$ cat config.mk
export PLATFORM = asap7
export DESIGN_NAME = hadamard_row8
export DESIGN_NICKNAME = d
export VERILOG_FILES = /design/src/rtl/hadamard_row8.sv
export SDC_FILE = /design/constraint.sdc
export NUM_CORES = 1
export LEC_CHECK = 0
export ABC_CLOCK_PERIOD_IN_PS = 488
export BUFFER_PORTS_ARGS = -buffer_cell BUFx2_ASAP7_75t_R
export CAP_MARGIN = 20
export CORE_MARGIN = 1
export CORE_UTILIZATION = 62
export CORNER = TC
export DETAILED_ROUTE_END_ITERATION = 16
export PLACE_DENSITY = 0.79
export SLEW_MARGIN = 20
export SYNTH_ARGS = -nofsm -noshare
export SYNTH_HDL_FRONTEND = slang
export SYNTH_SLANG_ARGS = --single-unit
$ cat constraint.sdc
# times in ps, capacitances in fF
create_clock -name clk -period 488 [get_ports clk]
set_clock_uncertainty 5 [all_clocks]
set_input_delay 48.8 -clock clk [delete_from_list [all_inputs] [get_ports clk]]
set_output_delay 48.8 -clock clk [all_outputs]
set_load 2 [all_outputs]
$ cat src/rtl/hadamard_row8.sv
// hadamard_row8: 8-point unnormalised Walsh-Hadamard transform of one residual row.
// The transform is a three-level radix-2 butterfly. Each level has its own register
// stage, and a fourth register holds the published coefficients. A 3-bit row counter
// tags each output row with its position in the 8x8 block.
module hadamard_row8 #(
    parameter int WIDTH = 8
) (
    input  logic                    clk,
    input  logic                    rst,
    input  logic                    ena,
    input  logic                    in_valid,
    input  logic signed [WIDTH:0]   diff_0,
    input  logic signed [WIDTH:0]   diff_1,
    input  logic signed [WIDTH:0]   diff_2,
    input  logic signed [WIDTH:0]   diff_3,
    input  logic signed [WIDTH:0]   diff_4,
    input  logic signed [WIDTH:0]   diff_5,
    input  logic signed [WIDTH:0]   diff_6,
    input  logic signed [WIDTH:0]   diff_7,
    output logic signed [WIDTH+3:0] had_0,
    output logic signed [WIDTH+3:0] had_1,
    output logic signed [WIDTH+3:0] had_2,
    output logic signed [WIDTH+3:0] had_3,
    output logic signed [WIDTH+3:0] had_4,
    output logic signed [WIDTH+3:0] had_5,
    output logic signed [WIDTH+3:0] had_6,
    output logic signed [WIDTH+3:0] had_7,
    output logic                    out_valid,
    output logic [2:0]              row_idx,
    output logic                    block_last
);

    localparam int W1 = WIDTH + 2;
    localparam int W2 = WIDTH + 3;
    localparam int W3 = WIDTH + 4;

    logic signed [WIDTH:0] w_d        [8];
    logic signed [W1-1:0]  w_s1_next  [8];
    logic signed [W2-1:0]  w_s2_next  [8];
    logic signed [W3-1:0]  w_s3_next  [8];

    logic signed [W1-1:0]  r_s1  [8];
    logic signed [W2-1:0]  r_s2  [8];
    logic signed [W3-1:0]  r_s3  [8];
    logic signed [W3-1:0]  r_had [8];

    logic       r_v1;
    logic       r_v2;
    logic       r_v3;
    logic       r_out_valid;
    logic       r_block_last;
    logic [2:0] r_row_idx;
    logic [2:0] r_row_cnt;

    assign w_d[0] = diff_0;
    assign w_d[1] = diff_1;
    assign w_d[2] = diff_2;
    assign w_d[3] = diff_3;
    assign w_d[4] = diff_4;
    assign w_d[5] = diff_5;
    assign w_d[6] = diff_6;
    assign w_d[7] = diff_7;

    // Butterfly levels. The lower index of each pair takes the sum and the upper
    // index takes the difference. Running the levels in this order leaves the
    // results in Sylvester (natural Hadamard) order. Every operand is sign-extended
    // to the wider width of its level before the add/subtract.
    genvar gi;
    generate
        for (gi = 0; gi < 8; gi++) begin : g_bfly
            if ((gi & 4) == 0) begin : g_l1_sum
                assign w_s1_next[gi] = W1'(w_d[gi]) + W1'(w_d[gi+4]);
            end else begin : g_l1_dif
                assign w_s1_next[gi] = W1'(w_d[gi-4]) - W1'(w_d[gi]);
            end

            if ((gi & 2) == 0) begin : g_l2_sum
                assign w_s2_next[gi] = W2'(r_s1[gi]) + W2'(r_s1[gi+2]);
            end else begin : g_l2_dif
                assign w_s2_next[gi] = W2'(r_s1[gi-2]) - W2'(r_s1[gi]);
            end

            if ((gi & 1) == 0) begin : g_l3_sum
                assign w_s3_next[gi] = W3'(r_s2[gi]) + W3'(r_s2[gi+1]);
            end else begin : g_l3_dif
                assign w_s3_next[gi] = W3'(r_s2[gi-1]) - W3'(r_s2[gi]);
            end
        end
    endgenerate

    // Butterfly pipeline registers with a valid bit that travels alongside each stage.
    always_ff @(posedge clk) begin
        if (!rst) begin
            r_v1 <= 1'b0;
            r_v2 <= 1'b0;
            r_v3 <= 1'b0;
            r_s1 <= '{default: '0};
            r_s2 <= '{default: '0};
            r_s3 <= '{default: '0};
        end else if (ena) begin
            r_v1 <= in_valid;
            r_v2 <= r_v1;
            r_v3 <= r_v2;
            r_s1 <= w_s1_next;
            r_s2 <= w_s2_next;
            r_s3 <= w_s3_next;
        end
    end

    // Output stage. The coefficients and row index change only when a valid row
    // leaves stage 3; the row counter advances for that same event.
    always_ff @(posedge clk) begin
        if (!rst) begin
            r_had        <= '{default: '0};
            r_out_valid  <= 1'b0;
            r_block_last <= 1'b0;
            r_row_idx    <= 3'd0;
            r_row_cnt    <= 3'd0;
        end else if (ena) begin
            r_out_valid  <= r_v3;
            r_block_last <= r_v3 && (r_row_cnt == 3'd7);
            if (r_v3) begin
                r_had     <= r_s3;
                r_row_idx <= r_row_cnt;
                r_row_cnt <= r_row_cnt + 3'd1;
            end
        end
    end

    assign had_0      = r_had[0];
    assign had_1      = r_had[1];
    assign had_2      = r_had[2];
    assign had_3      = r_had[3];
    assign had_4      = r_had[4];
    assign had_5      = r_had[5];
    assign had_6      = r_had[6];
    assign had_7      = r_had[7];
    assign out_valid  = r_out_valid;
    assign row_idx    = r_row_idx;
    assign block_last = r_block_last;

endmodule
==> impl_metrics.json, run 1 <==
{
  "status": "completed",
  "dieArea_um2": 645.1,
  "netlist_top_cells_area": "DFFHQNx1, OA211x2, XNOR2x2",
  "ant_nets": 0,
  "chipWidth_um": 25.40,
  "pre_cts_ws_ps": 24.71,
  "core_area_um2": 541.7,
  "synth.distinct_cells": 45,
  "netlist_instances": 2671,
  "synth.most_common_cell": "INVx1",
  "final_core_util_pct": 65.15,
  "arrival_ps": 535,
  "first_global_vias": 20632,
  "relSlewSlack_pct": 1.803,
  "synthXorXnorAreaFrac_pct": 11.17,
  "clock_path_buffers": 3,
  "drt-wirelength-per-cell_um": 2.318,
  "syn_avg_cell_area_um2": 0.1271,
  "cp_cell_sequence": "OR2x2 > INVx1 > FAx1 > MAJx2 > MAJx2 > OA21x2 > OA21x2 > AO21x1 > AOI22x1 > FAx1 > NAND2x1 > OA211x2",
  "grt_pass1_wl_mm": 10.44,
  "wl_m3_mm": 3.324,
  "critical_path_peak_fanout": 4,
  "grt-ovfl-total": 0,
  "regToRegSetupSlack_ps": 25,
  "max_stage_delay_ps": 69,
  "end_kind": "flip-flop",
  "async_flop_share_pct": 0,
  "p_per_area_mw_per_mm2": 7668,
  "worstHoldStart": "diff_3[0]",
  "start_util_pct": 62.67,
  "finalHoldViolations": 0,
  "drc": 0,
  "cts-resized-gates": 0,
  "timing.rr.start": "r_s2[22]$_SDFFE_PN0P_",
  "cts_made_buffers": 20,
  "crit_slowest_cell": "DFFHQNx1",
  "holdPathStages": 3,
  "pwr-share-comb_pct": 36.9,
  "clk_pin_slew_worst_paths_ps": 19,
  "rows": 86,
  "swShare_pct": 32.31,
  "drive_gt1_share_pct": 46.32,
  "cts_tree": "done",
  "synth_comb_area_leader": "compound AO/OA/AOI/OAI gates",
  "diodes": 0,
  "start_kind": "flip-flop",
  "post-synth-top-area-fraction_pct": 29.81,
  "cts_root_buffer": "BUFx8",
  "nFillCells": 2795,
  "vias": 23201,
  "period_needed_ps": 463.3,
  "synth-compound-area-share_pct": 26.00,
  "grt_max_degree": 167,
  "routedLengthm2_mm": 2.598,
  "clk_latency_ps": 93,
  "via_per_inst": 8.064,
  "wl_m4_um": 632,
  "syn_nets": 2795,
  "power_frac_seq_pct": 39.9,
  "worstSetupPathType": "reg2reg",
  "clock-sinks": 347,
  "hpwlAfterDp_mm": 5.067,
  "gp_congestion": 0.5945,
  "hold_class": "in2reg",
  "min_to": "r_s1[40]$_SDFFE_PN0P_",
  "htreeDepth": 1,
  "synth-seq-cells": 347,
  "drv_cap": 0,
  "route.final.wire_length_mm": 6.668,
  "drt_iter0_drc": 827,
  "worst_hold_slack_ps": 6.253,
  "clockPowerShare_pct": 23.3,
  "rr_worst_depth": 12,
  "port-buffer-count": 176,
  "max_freq_mhz": 2158,
  "grt_use_total_pct": 12.16,
  "drv_slew": 0,
  "synth-simple-area-share_pct": 14.69,
  "reg2reg_to": "r_s3[94]$_SDFFE_PN0P_",
  "internal_power_mw": 1.832,
  "synth_seq_area_share_pct": 29.81,
  "synth_area_leader_cell": "DFFHQNx1",
  "synthAdderAreaFrac_pct": 8.877,
  "pin_count": 177,
  "dieHeight_um": 25.40,
  "ir_worst_vdd_mv": 3.262,
  "setup_ws_ps": 24.69,
  "synthesis.area_um2": 339.5,
  "ys.flop_type": "DFFHQNx1",
  "p_leak_nw": 296.0,
  "finalSetupViolCount": 0,
  "required_ps": 559,
  "areaGrowthSynthToFinish_pct": 3.955,
  "synth_common_cells": "INVx1, DFFHQNx1, OA211x2",
  "fin_crit_sh_pct": 94.94,
  "first_pass_iters": 4,
  "tightest_slew_ps": 314.2,
  "switchingPower_uw": 874.4,
  "final_nets": 2815,
  "setup_tns_ps": 0,
  "yosysWarnings": 1,
  "rsz0062_at_grt": "false"
}
## power by group through the flow
| stage | Combinational (mW) | Clock [mW] | Sequential, mW |
|---|---|---|---|
| 4_1_cts | 0.995 | 0.634 | 1.08 |
| 3_3_place_gp | 0.982 | 0 | 1.10 |
| 3_5_place_dp | 0.993 | 0 | 1.11 |
| 2_1_floorplan | 0.915 | 0 | 1.06 |
| 5_1_grt | 1.04 | 0.659 | 1.08 |
| 6_report | 0.997 | 0.630 | 1.08 |
## cells in the final DEF (no fill, tap or decap), types with 10 or more instances in the layout
| master | count |
|---|---|
| AND2x2 | 96 |
| AND3x1 | 36 |
| AND4x1 | 16 |
| AO21x1 | 154 |
| AO221x1 | 24 |
| AO22x1 | 37 |
| AO31x2 | 12 |
| AO32x1 | 14 |
| AOI211x1 | 10 |
| AOI21x1 | 15 |
| BUFx16f | 18 |
| BUFx2 | 181 |
| BUFx3 | 11 |
| DFFHQNx1 | 347 |
| FAx1 | 48 |
| INVx1 | 379 |
| MAJx2 | 155 |
| NAND2x1 | 231 |
| NOR2x1 | 30 |
| OA211x2 | 287 |
| OA21x2 | 99 |
| OA31x2 | 13 |
| OAI21x1 | 31 |
| OAI22x1 | 12 |
| OR2x2 | 95 |
| OR3x1 | 23 |
| OR4x1 | 14 |
| XNOR2x2 | 135 |
| XOR2x2 | 97 |
## final cells by class
class	count	area, um2	area share, %
Clock buffer	29	7.407	2.099
Sequential cell	347	101.2	28.67
Inverter	382	16.83	4.768
Tap cell	172	5.016	1.421
Multi-Input combinational cell	1741	206.2	58.43
Clock inverter	7	0.9331	0.2644
Timing Repair Buffer	199	15.35	4.350
## state kept, by name (all words and copies together) (netlist names), 12 cells and up
name,count
r_s1,76
had_0,12
r_s3,89
r_s2,82
## worst max-delay path: cells and delay by family (launching register included)
| family | cells | cell delay [ps] |
|---|---|---|
| fa+ha+maj | 4 | 162 |
| flops | 1 | 69 |
| simple gates | 2 | 47 |
| compound gates | 5 | 129 |
| buf+inv | 1 | 34 |
## through the flow
stage	cells	total power, mW	instance area [um2]
final	2877	2.706	352.9
after global routing	2877	2.782	352.9
after global placement	2836	2.087	344.2
after CTS	2877	2.709	352.9
after floorplan	2671	1.978	339.5
after detailed placement	2836	2.100	344.2
## timing repair
action / CTS / global route
setup buffers: 0 / 0
hold buffers: 5 / 0
endpoints found under the hold margin: 5 / 0
## logic make-up (layout without fill, tap and decap cells)
group / after synthesis / after routing
buffers and inverters: 583 / 617
flip-flops: 347 / 347
XOR/XNOR: 236 / 236
adder cells (fa/ha/maj): 203 / 203
AO/OA/AOI/OAI: 747 / 747
AND/OR/NAND/NOR: 555 / 555
## layer usage
metal  GRT usage, %  part of all wire, %  vias to the layer above
M1                -                    -                     8928
M2            30.07                   39                    12869
M3            25.25                   50                     1273
M4            1.969                  9.5                      127
M5            1.526                  1.7                        2
M6                0                    0                        2
M7                0                    0                        -
## worst max-delay path by stage
stage	from	end	slack, ps	cells past startpoint
floorplan	r_s2[33]$_SDFFE_PN0P_	r_s3[70]$_SDFFE_PN0P_	29	14
global placement	r_s2[22]$_SDFFE_PN0P_	r_s3[70]$_SDFFE_PN0P_	28	12
detailed placement	r_s2[22]$_SDFFE_PN0P_	r_s3[94]$_SDFFE_PN0P_	25	12
CTS	r_s2[22]$_SDFFE_PN0P_	r_s3[46]$_SDFFE_PN0P_	25	12
global route	r_s2[22]$_SDFFE_PN0P_	r_s3[94]$_SDFFE_PN0P_	9	12
finish	r_s2[22]$_SDFFE_PN0P_	r_s3[94]$_SDFFE_PN0P_	25	12
Note: power is estimated with default switching activity, not from simulation.
==> run 2, diff against run 1 <==
CTS_BUF_LIST = BUFx8_ASAP7_75t_R BUFx16f_ASAP7_75t_R   (was default)
==> impl_metrics.json, run 2 (synthesized netlist as in run 1, its figures left out) <==
{
  "diodes": 0,
  "timing.rr.start": "r_s2[22]$_SDFFE_PN0P_",
  "first_pass_iters": 6,
  "grt_use_total_pct": 12.16,
  "gp_congestion": 0.5945,
  "setup_tns_ps": 0,
  "clk_pin_slew_worst_paths_ps": 19,
  "rr_worst_depth": 12,
  "status": "completed",
  "clock-sinks": 347,
  "holdPathStages": 3,
  "min_to": "r_s1[40]$_SDFFE_PN0P_",
  "required_ps": 560,
  "finalSetupViolCount": 0,
  "hpwlAfterDp_mm": 5.067,
  "fin_crit_sh_pct": 95.36,
  "drt_iter0_drc": 836,
  "final_core_util_pct": 65.09,
  "port-buffer-count": 176,
  "rsz0062_at_grt": "false",
  "cts_root_buffer": "BUFx8",
  "p_leak_nw": 295.5,
  "areaGrowthSynthToFinish_pct": 3.861,
  "cts_made_buffers": 20,
  "end_kind": "flip-flop",
  "pin_count": 177,
  "dieHeight_um": 25.40,
  "largest_register_ffs": 89,
  "top_register": "r_s3",
  "layout_common_cells": "INVx1, DFFHQNx1, OA211x2",
  "start_kind": "flip-flop",
  "critical_path_peak_fanout": 4,
  "regToRegSetupSlack_ps": 23,
  "largestRegisters": "r_s3 x89, r_s2 x82, r_s1 x76",
  "clock_path_buffers": 3,
  "vias": 23013,
  "chipWidth_um": 25.40,
  "drv_cap": 0,
  "worstSetupPathType": "reg2reg",
  "grt-ovfl-total": 0,
  "post-cts-setup-buffer-count": 0,
  "htreeDepth": 1,
  "nFillCells": 2799,
  "period_needed_ps": 465.3,
  "drc": 0,
  "route.final.wire_length_mm": 6.660,
  "first_global_vias": 20642,
  "final_nets": 2815,
  "grt_pass1_wl_mm": 10.44,
  "drv_slew": 0,
  "grt_max_degree": 167,
  "via_per_inst": 7.999,
  "relSlewSlack_pct": 4.296,
  "ir_worst_vdd_mv": 3.228,
  "core_area_um2": 541.7,
  "reg2reg_to": "r_s3[94]$_SDFFE_PN0P_",
  "worstHoldStart": "diff_3[0]",
  "tightest_slew_ps": 306.3,
  "layout_commonest_cell": "INVx1",
  "rows": 86,
  "max_freq_mhz": 2149,
  "p_per_area_mw_per_mm2": 7625,
  "drive_gt1_share_pct": 46.25,
  "drt-wirelength-per-cell_um": 2.315,
  "hold_class": "in2reg",
  "cts_tree": "done",
  "arrival_ps": 537,
  "dieArea_um2": 645.1,
  "ant_nets": 0,
  "finalHoldViolations": 0,
  "clk_latency_ps": 94,
  "start_util_pct": 62.67
}
run 2: cell count changes in the layout (fill, tap and decap cells not counted):
cell / delta
INVx1: +2
BUFx2: -2
BUFx10: -3
INVx2: +3
BUFx4f: -3
BUFx8: +3
run 2: layout make-up:
cell class	count	area [um2]	share of cell area [%]
clock buffer	24	6.823	1.935
clock inverter	12	1.196	0.3391
inverter	382	16.83	4.772
multi-input combinational	1741	206.2	58.48
sequential	347	101.2	28.70
tap	172	5.016	1.422
timing repair buffer	199	15.35	4.354
run 2: per-stage QoR:
stage	instance area (um2)	power, mW	hold WS (ps)	cells	setup slack (ps)
after floorplan	339.5	1.978	58.64	2671	29.09
after global placement	344.2	2.087	61.24	2836	27.80
after detailed placement	344.2	2.100	61.01	2836	24.71
after CTS	352.6	2.690	0.6931	2877	26.19
after global routing	352.6	2.763	1.559	2877	10.07
final	352.6	2.688	4.211	2877	22.66
run 2: layer usage:
layer  routed length [um]  GRT usage [%]  share of wire [%]
M7                      0              0                  0
M6                      0              0                  0
M5                    112          1.507                1.7
M4                    622          1.969                9.3
M3                   3323          25.28                 50
M2                   2602          30.03                 39
run 2: worst max-delay path, stage by stage, from the launching register on:
cell	delay, ps
DFFHQNx1	69
OR2x2	31
INVx1	36
FAx1	43
MAJx2	38
MAJx2	30
OA21x2	27
OA21x2	27
AO21x1	25
AOI22x1	19
FAx1	52
NAND2x1	16
OA211x2	31
run 2: how the worst max path moves through the flow:
| stage | endpoint | startpoint | cells past startpoint |
|---|---|---|---|
| after floorplan | r_s3[70]$_SDFFE_PN0P_ | r_s2[33]$_SDFFE_PN0P_ | 14 |
| after global placement | r_s3[70]$_SDFFE_PN0P_ | r_s2[22]$_SDFFE_PN0P_ | 12 |
| after detailed placement | r_s3[94]$_SDFFE_PN0P_ | r_s2[22]$_SDFFE_PN0P_ | 12 |
| after CTS | r_s3[94]$_SDFFE_PN0P_ | r_s2[22]$_SDFFE_PN0P_ | 12 |
| after global routing | r_s3[94]$_SDFFE_PN0P_ | r_s2[22]$_SDFFE_PN0P_ | 12 |
| final | r_s3[94]$_SDFFE_PN0P_ | r_s2[22]$_SDFFE_PN0P_ | 12 |
run 2: power breakdown:
part	leakage, nW	internal, mW	switching (mW)
sequential	78.2	0.970	0.108
clock	11.8	0.305	0.307
combinational	206	0.538	0.459
total	295	1.81	0.875
run 2: what timing repair did:
action / CTS / global route
hold buffers: 5 / 0
resized for setup: 0 / 0
setup endpoints to repair: 0 / 0
hold endpoints to repair: 5 / 0
==> run 3, diff against run 2 <==
ABC_AREA = 1   (was default)
==> impl_metrics.json, run 3 <==
{
  "pwr-share-comb_pct": 38.9,
  "cts_made_buffers": 19,
  "synth-seq-cells": 347,
  "areaGrowthSynthToFinish_pct": 5.602,
  "async_flop_share_pct": 0,
  "synth_seq_area_share_pct": 29.98,
  "setup_tns_ps": 0,
  "pin_count": 177,
  "layout_common_cells": "INVx1, OA21x2, DFFHQNx1",
  "relSlewSlack_pct": 10.69,
  "dieArea_um2": 641.8,
  "htreeDepth": 1,
  "worst_hold_slack_ps": 4.955,
  "syn_avg_cell_area_um2": 0.1206,
  "rows": 86,
  "power.total_mw": 2.665,
  "vias": 22520,
  "gp_congestion": 0.6006,
  "finalSetupViolCount": 0,
  "start_kind": "flip-flop",
  "clk_pin_slew_worst_paths_ps": 19,
  "netlist_instances": 2798,
  "final_core_util_pct": 65.96,
  "route.final.wire_length_mm": 6.330,
  "swShare_pct": 35.23,
  "drt_iter0_drc": 442,
  "clock_path_buffers": 3,
  "largest_register_ffs": 89,
  "layout_commonest_cell": "INVx1",
  "cts_root_buffer": "BUFx8",
  "switchingPower_uw": 939.0,
  "port-buffer-count": 176,
  "p_leak_nw": 295.3,
  "clock-sinks": 347,
  "hold_class": "in2reg",
  "core_area_um2": 540.4,
  "finalHoldViolations": 0,
  "ir_worst_vdd_mv": 2.907,
  "period_needed_ps": 412.8,
  "first_pass_iters": 4,
  "dieHeight_um": 25.33,
  "rsz0062_at_grt": "false",
  "tightest_slew_ps": 285.8,
  "final_nets": 3017,
  "grt_use_total_pct": 11.86,
  "ys.flop_type": "DFFHQNx1",
  "hpwlAfterDp_mm": 4.959,
  "synthesis.area_um2": 337.6,
  "top_register": "r_s3",
  "setup_ws_ps": 75.16,
  "diodes": 0,
  "internal_power_mw": 1.726,
  "drc": 0,
  "max_freq_mhz": 2422,
  "synth_area_leader_cell": "DFFHQNx1",
  "arrival_ps": 479,
  "worstSetupPathType": "reg2reg",
  "post-synth-top-area-fraction_pct": 29.98,
  "critical_path_peak_fanout": 8,
  "cts_tree": "done",
  "clk_latency_ps": 91,
  "synth.most_common_cell": "INVx1",
  "required_ps": 554,
  "first_global_vias": 20969,
  "chipWidth_um": 25.33,
  "drive_gt1_share_pct": 34.46,
  "power_frac_seq_pct": 39.0,
  "grt_pass1_wl_mm": 10.27,
  "netlist_top_cells_area": "DFFHQNx1, AOI21x1, OA21x2",
  "syn_nets": 2922,
  "status": "completed",
  "via_per_inst": 7.319,
  "grt-ovfl-total": 0,
  "clockPowerShare_pct": 22.1,
  "fin_crit_sh_pct": 84.60,
  "p_per_area_mw_per_mm2": 7477,
  "synth_common_cells": "INVx1, OA21x2, DFFHQNx1",
  "end_kind": "flip-flop",
  "largestRegisters": "r_s3 x89, r_s2 x82, r_s1 x76",
  "yosysWarnings": 1,
  "drt-wirelength-per-cell_um": 2.057,
  "drv_cap": 0,
  "start_util_pct": 62.46,
  "pre_cts_ws_ps": 81.39,
  "ant_nets": 0,
  "grt_max_degree": 149,
  "drv_slew": 0,
  "synth.distinct_cells": 34
}
## run 3: power groups by stage
stage | clock network [mW] | registers [mW] | logic, mW
5_1_grt | 0.616 | 1.04 | 1.08
3_3_place_gp | 0 | 1.07 | 1.02
6_report | 0.589 | 1.04 | 1.04
2_1_floorplan | 0 | 1.05 | 0.912
3_5_place_dp | 0 | 1.07 | 1.03
4_1_cts | 0.594 | 1.04 | 1.04
## run 3: per-stage QoR
stage	instance area, um2	cells
floorplan	337.6	2798
global placement	347.9	3035
detailed placement	347.9	3035
CTS	356.0	3076
global route	356.5	3077
finish	356.5	3077
## run 3: worst paths after layout
| kind | from | to | slack [ps] | cells past startpoint |
|---|---|---|---|---|
| min | diff_0[8] | r_s1[38]$_SDFFE_PN0P_ | 5 | 3 |
| max | r_s2[22]$_SDFFE_PN0P_ | r_s3[94]$_SDFFE_PN0P_ | 75 | 10 |
| max reg2reg | r_s2[22]$_SDFFE_PN0P_ | r_s3[94]$_SDFFE_PN0P_ | 75 | 10 |
| min reg2reg | r_s3[35]$_SDFFE_PN0P_ | r_s3[35]$_SDFFE_PN0P_ | 46 | 1 |
## run 3: cell families (layout without fill, tap and decap cells)
logic type	count (synthesis)	after routing	share of synthesized area (%)
AOI/OAI and AO/OA	1059	1059	33.01
xor gates and xnor gates	209	209	9.965
adders and majority gates	72	72	3.836
buffers and inverters	575	682	8.751
DFF	347	347	29.98
and+or+nand+nor	536	536	14.46
## run 3: metal layers
| layer | up-vias | wire [um] | GRT usage, % |
|---|---|---|---|
| M4 | 113 | 510 | 1.944 |
| M1 | 9055 | - | - |
| M5 | 2 | 104 | 1.430 |
| M6 | 0 | 0 | 0 |
| M3 | 995 | 3139 | 24.70 |
| M7 | - | 0 | 0 |
| M2 | 12355 | 2575 | 29.26 |
## run 3: repair_timing
item,CTS,global route
setup endpoints to repair,0,0
endpoints found under the hold margin,7,0
setup buffers,0,0
hold buffers,8,0
resized for setup,0,0
## run 3: critical path, cell delays in order, from the launching register on
cell and delay (ps):
DFFHQNx1 72, NOR2x1 66, FAx1 47, OR3x1 39, NAND2x1 23, AOI21x1 18
AO21x1 27, OAI21x1 11, FAx1 42, AO21x1 29, AOI21x1 14
## run 3: final cells by class
class / count / area [um2]
Timing Repair Buffer: 198 / 15.53
Inverter: 451 / 20.34
Multi-Input combinational cell: 1876 / 206.8
Sequential cell: 347 / 101.2
Fill cell: 2869 / 184.0
Clock buffer: 22 / 6.474
Clock inverter: 11 / 1.094
Tap cell: 172 / 5.016
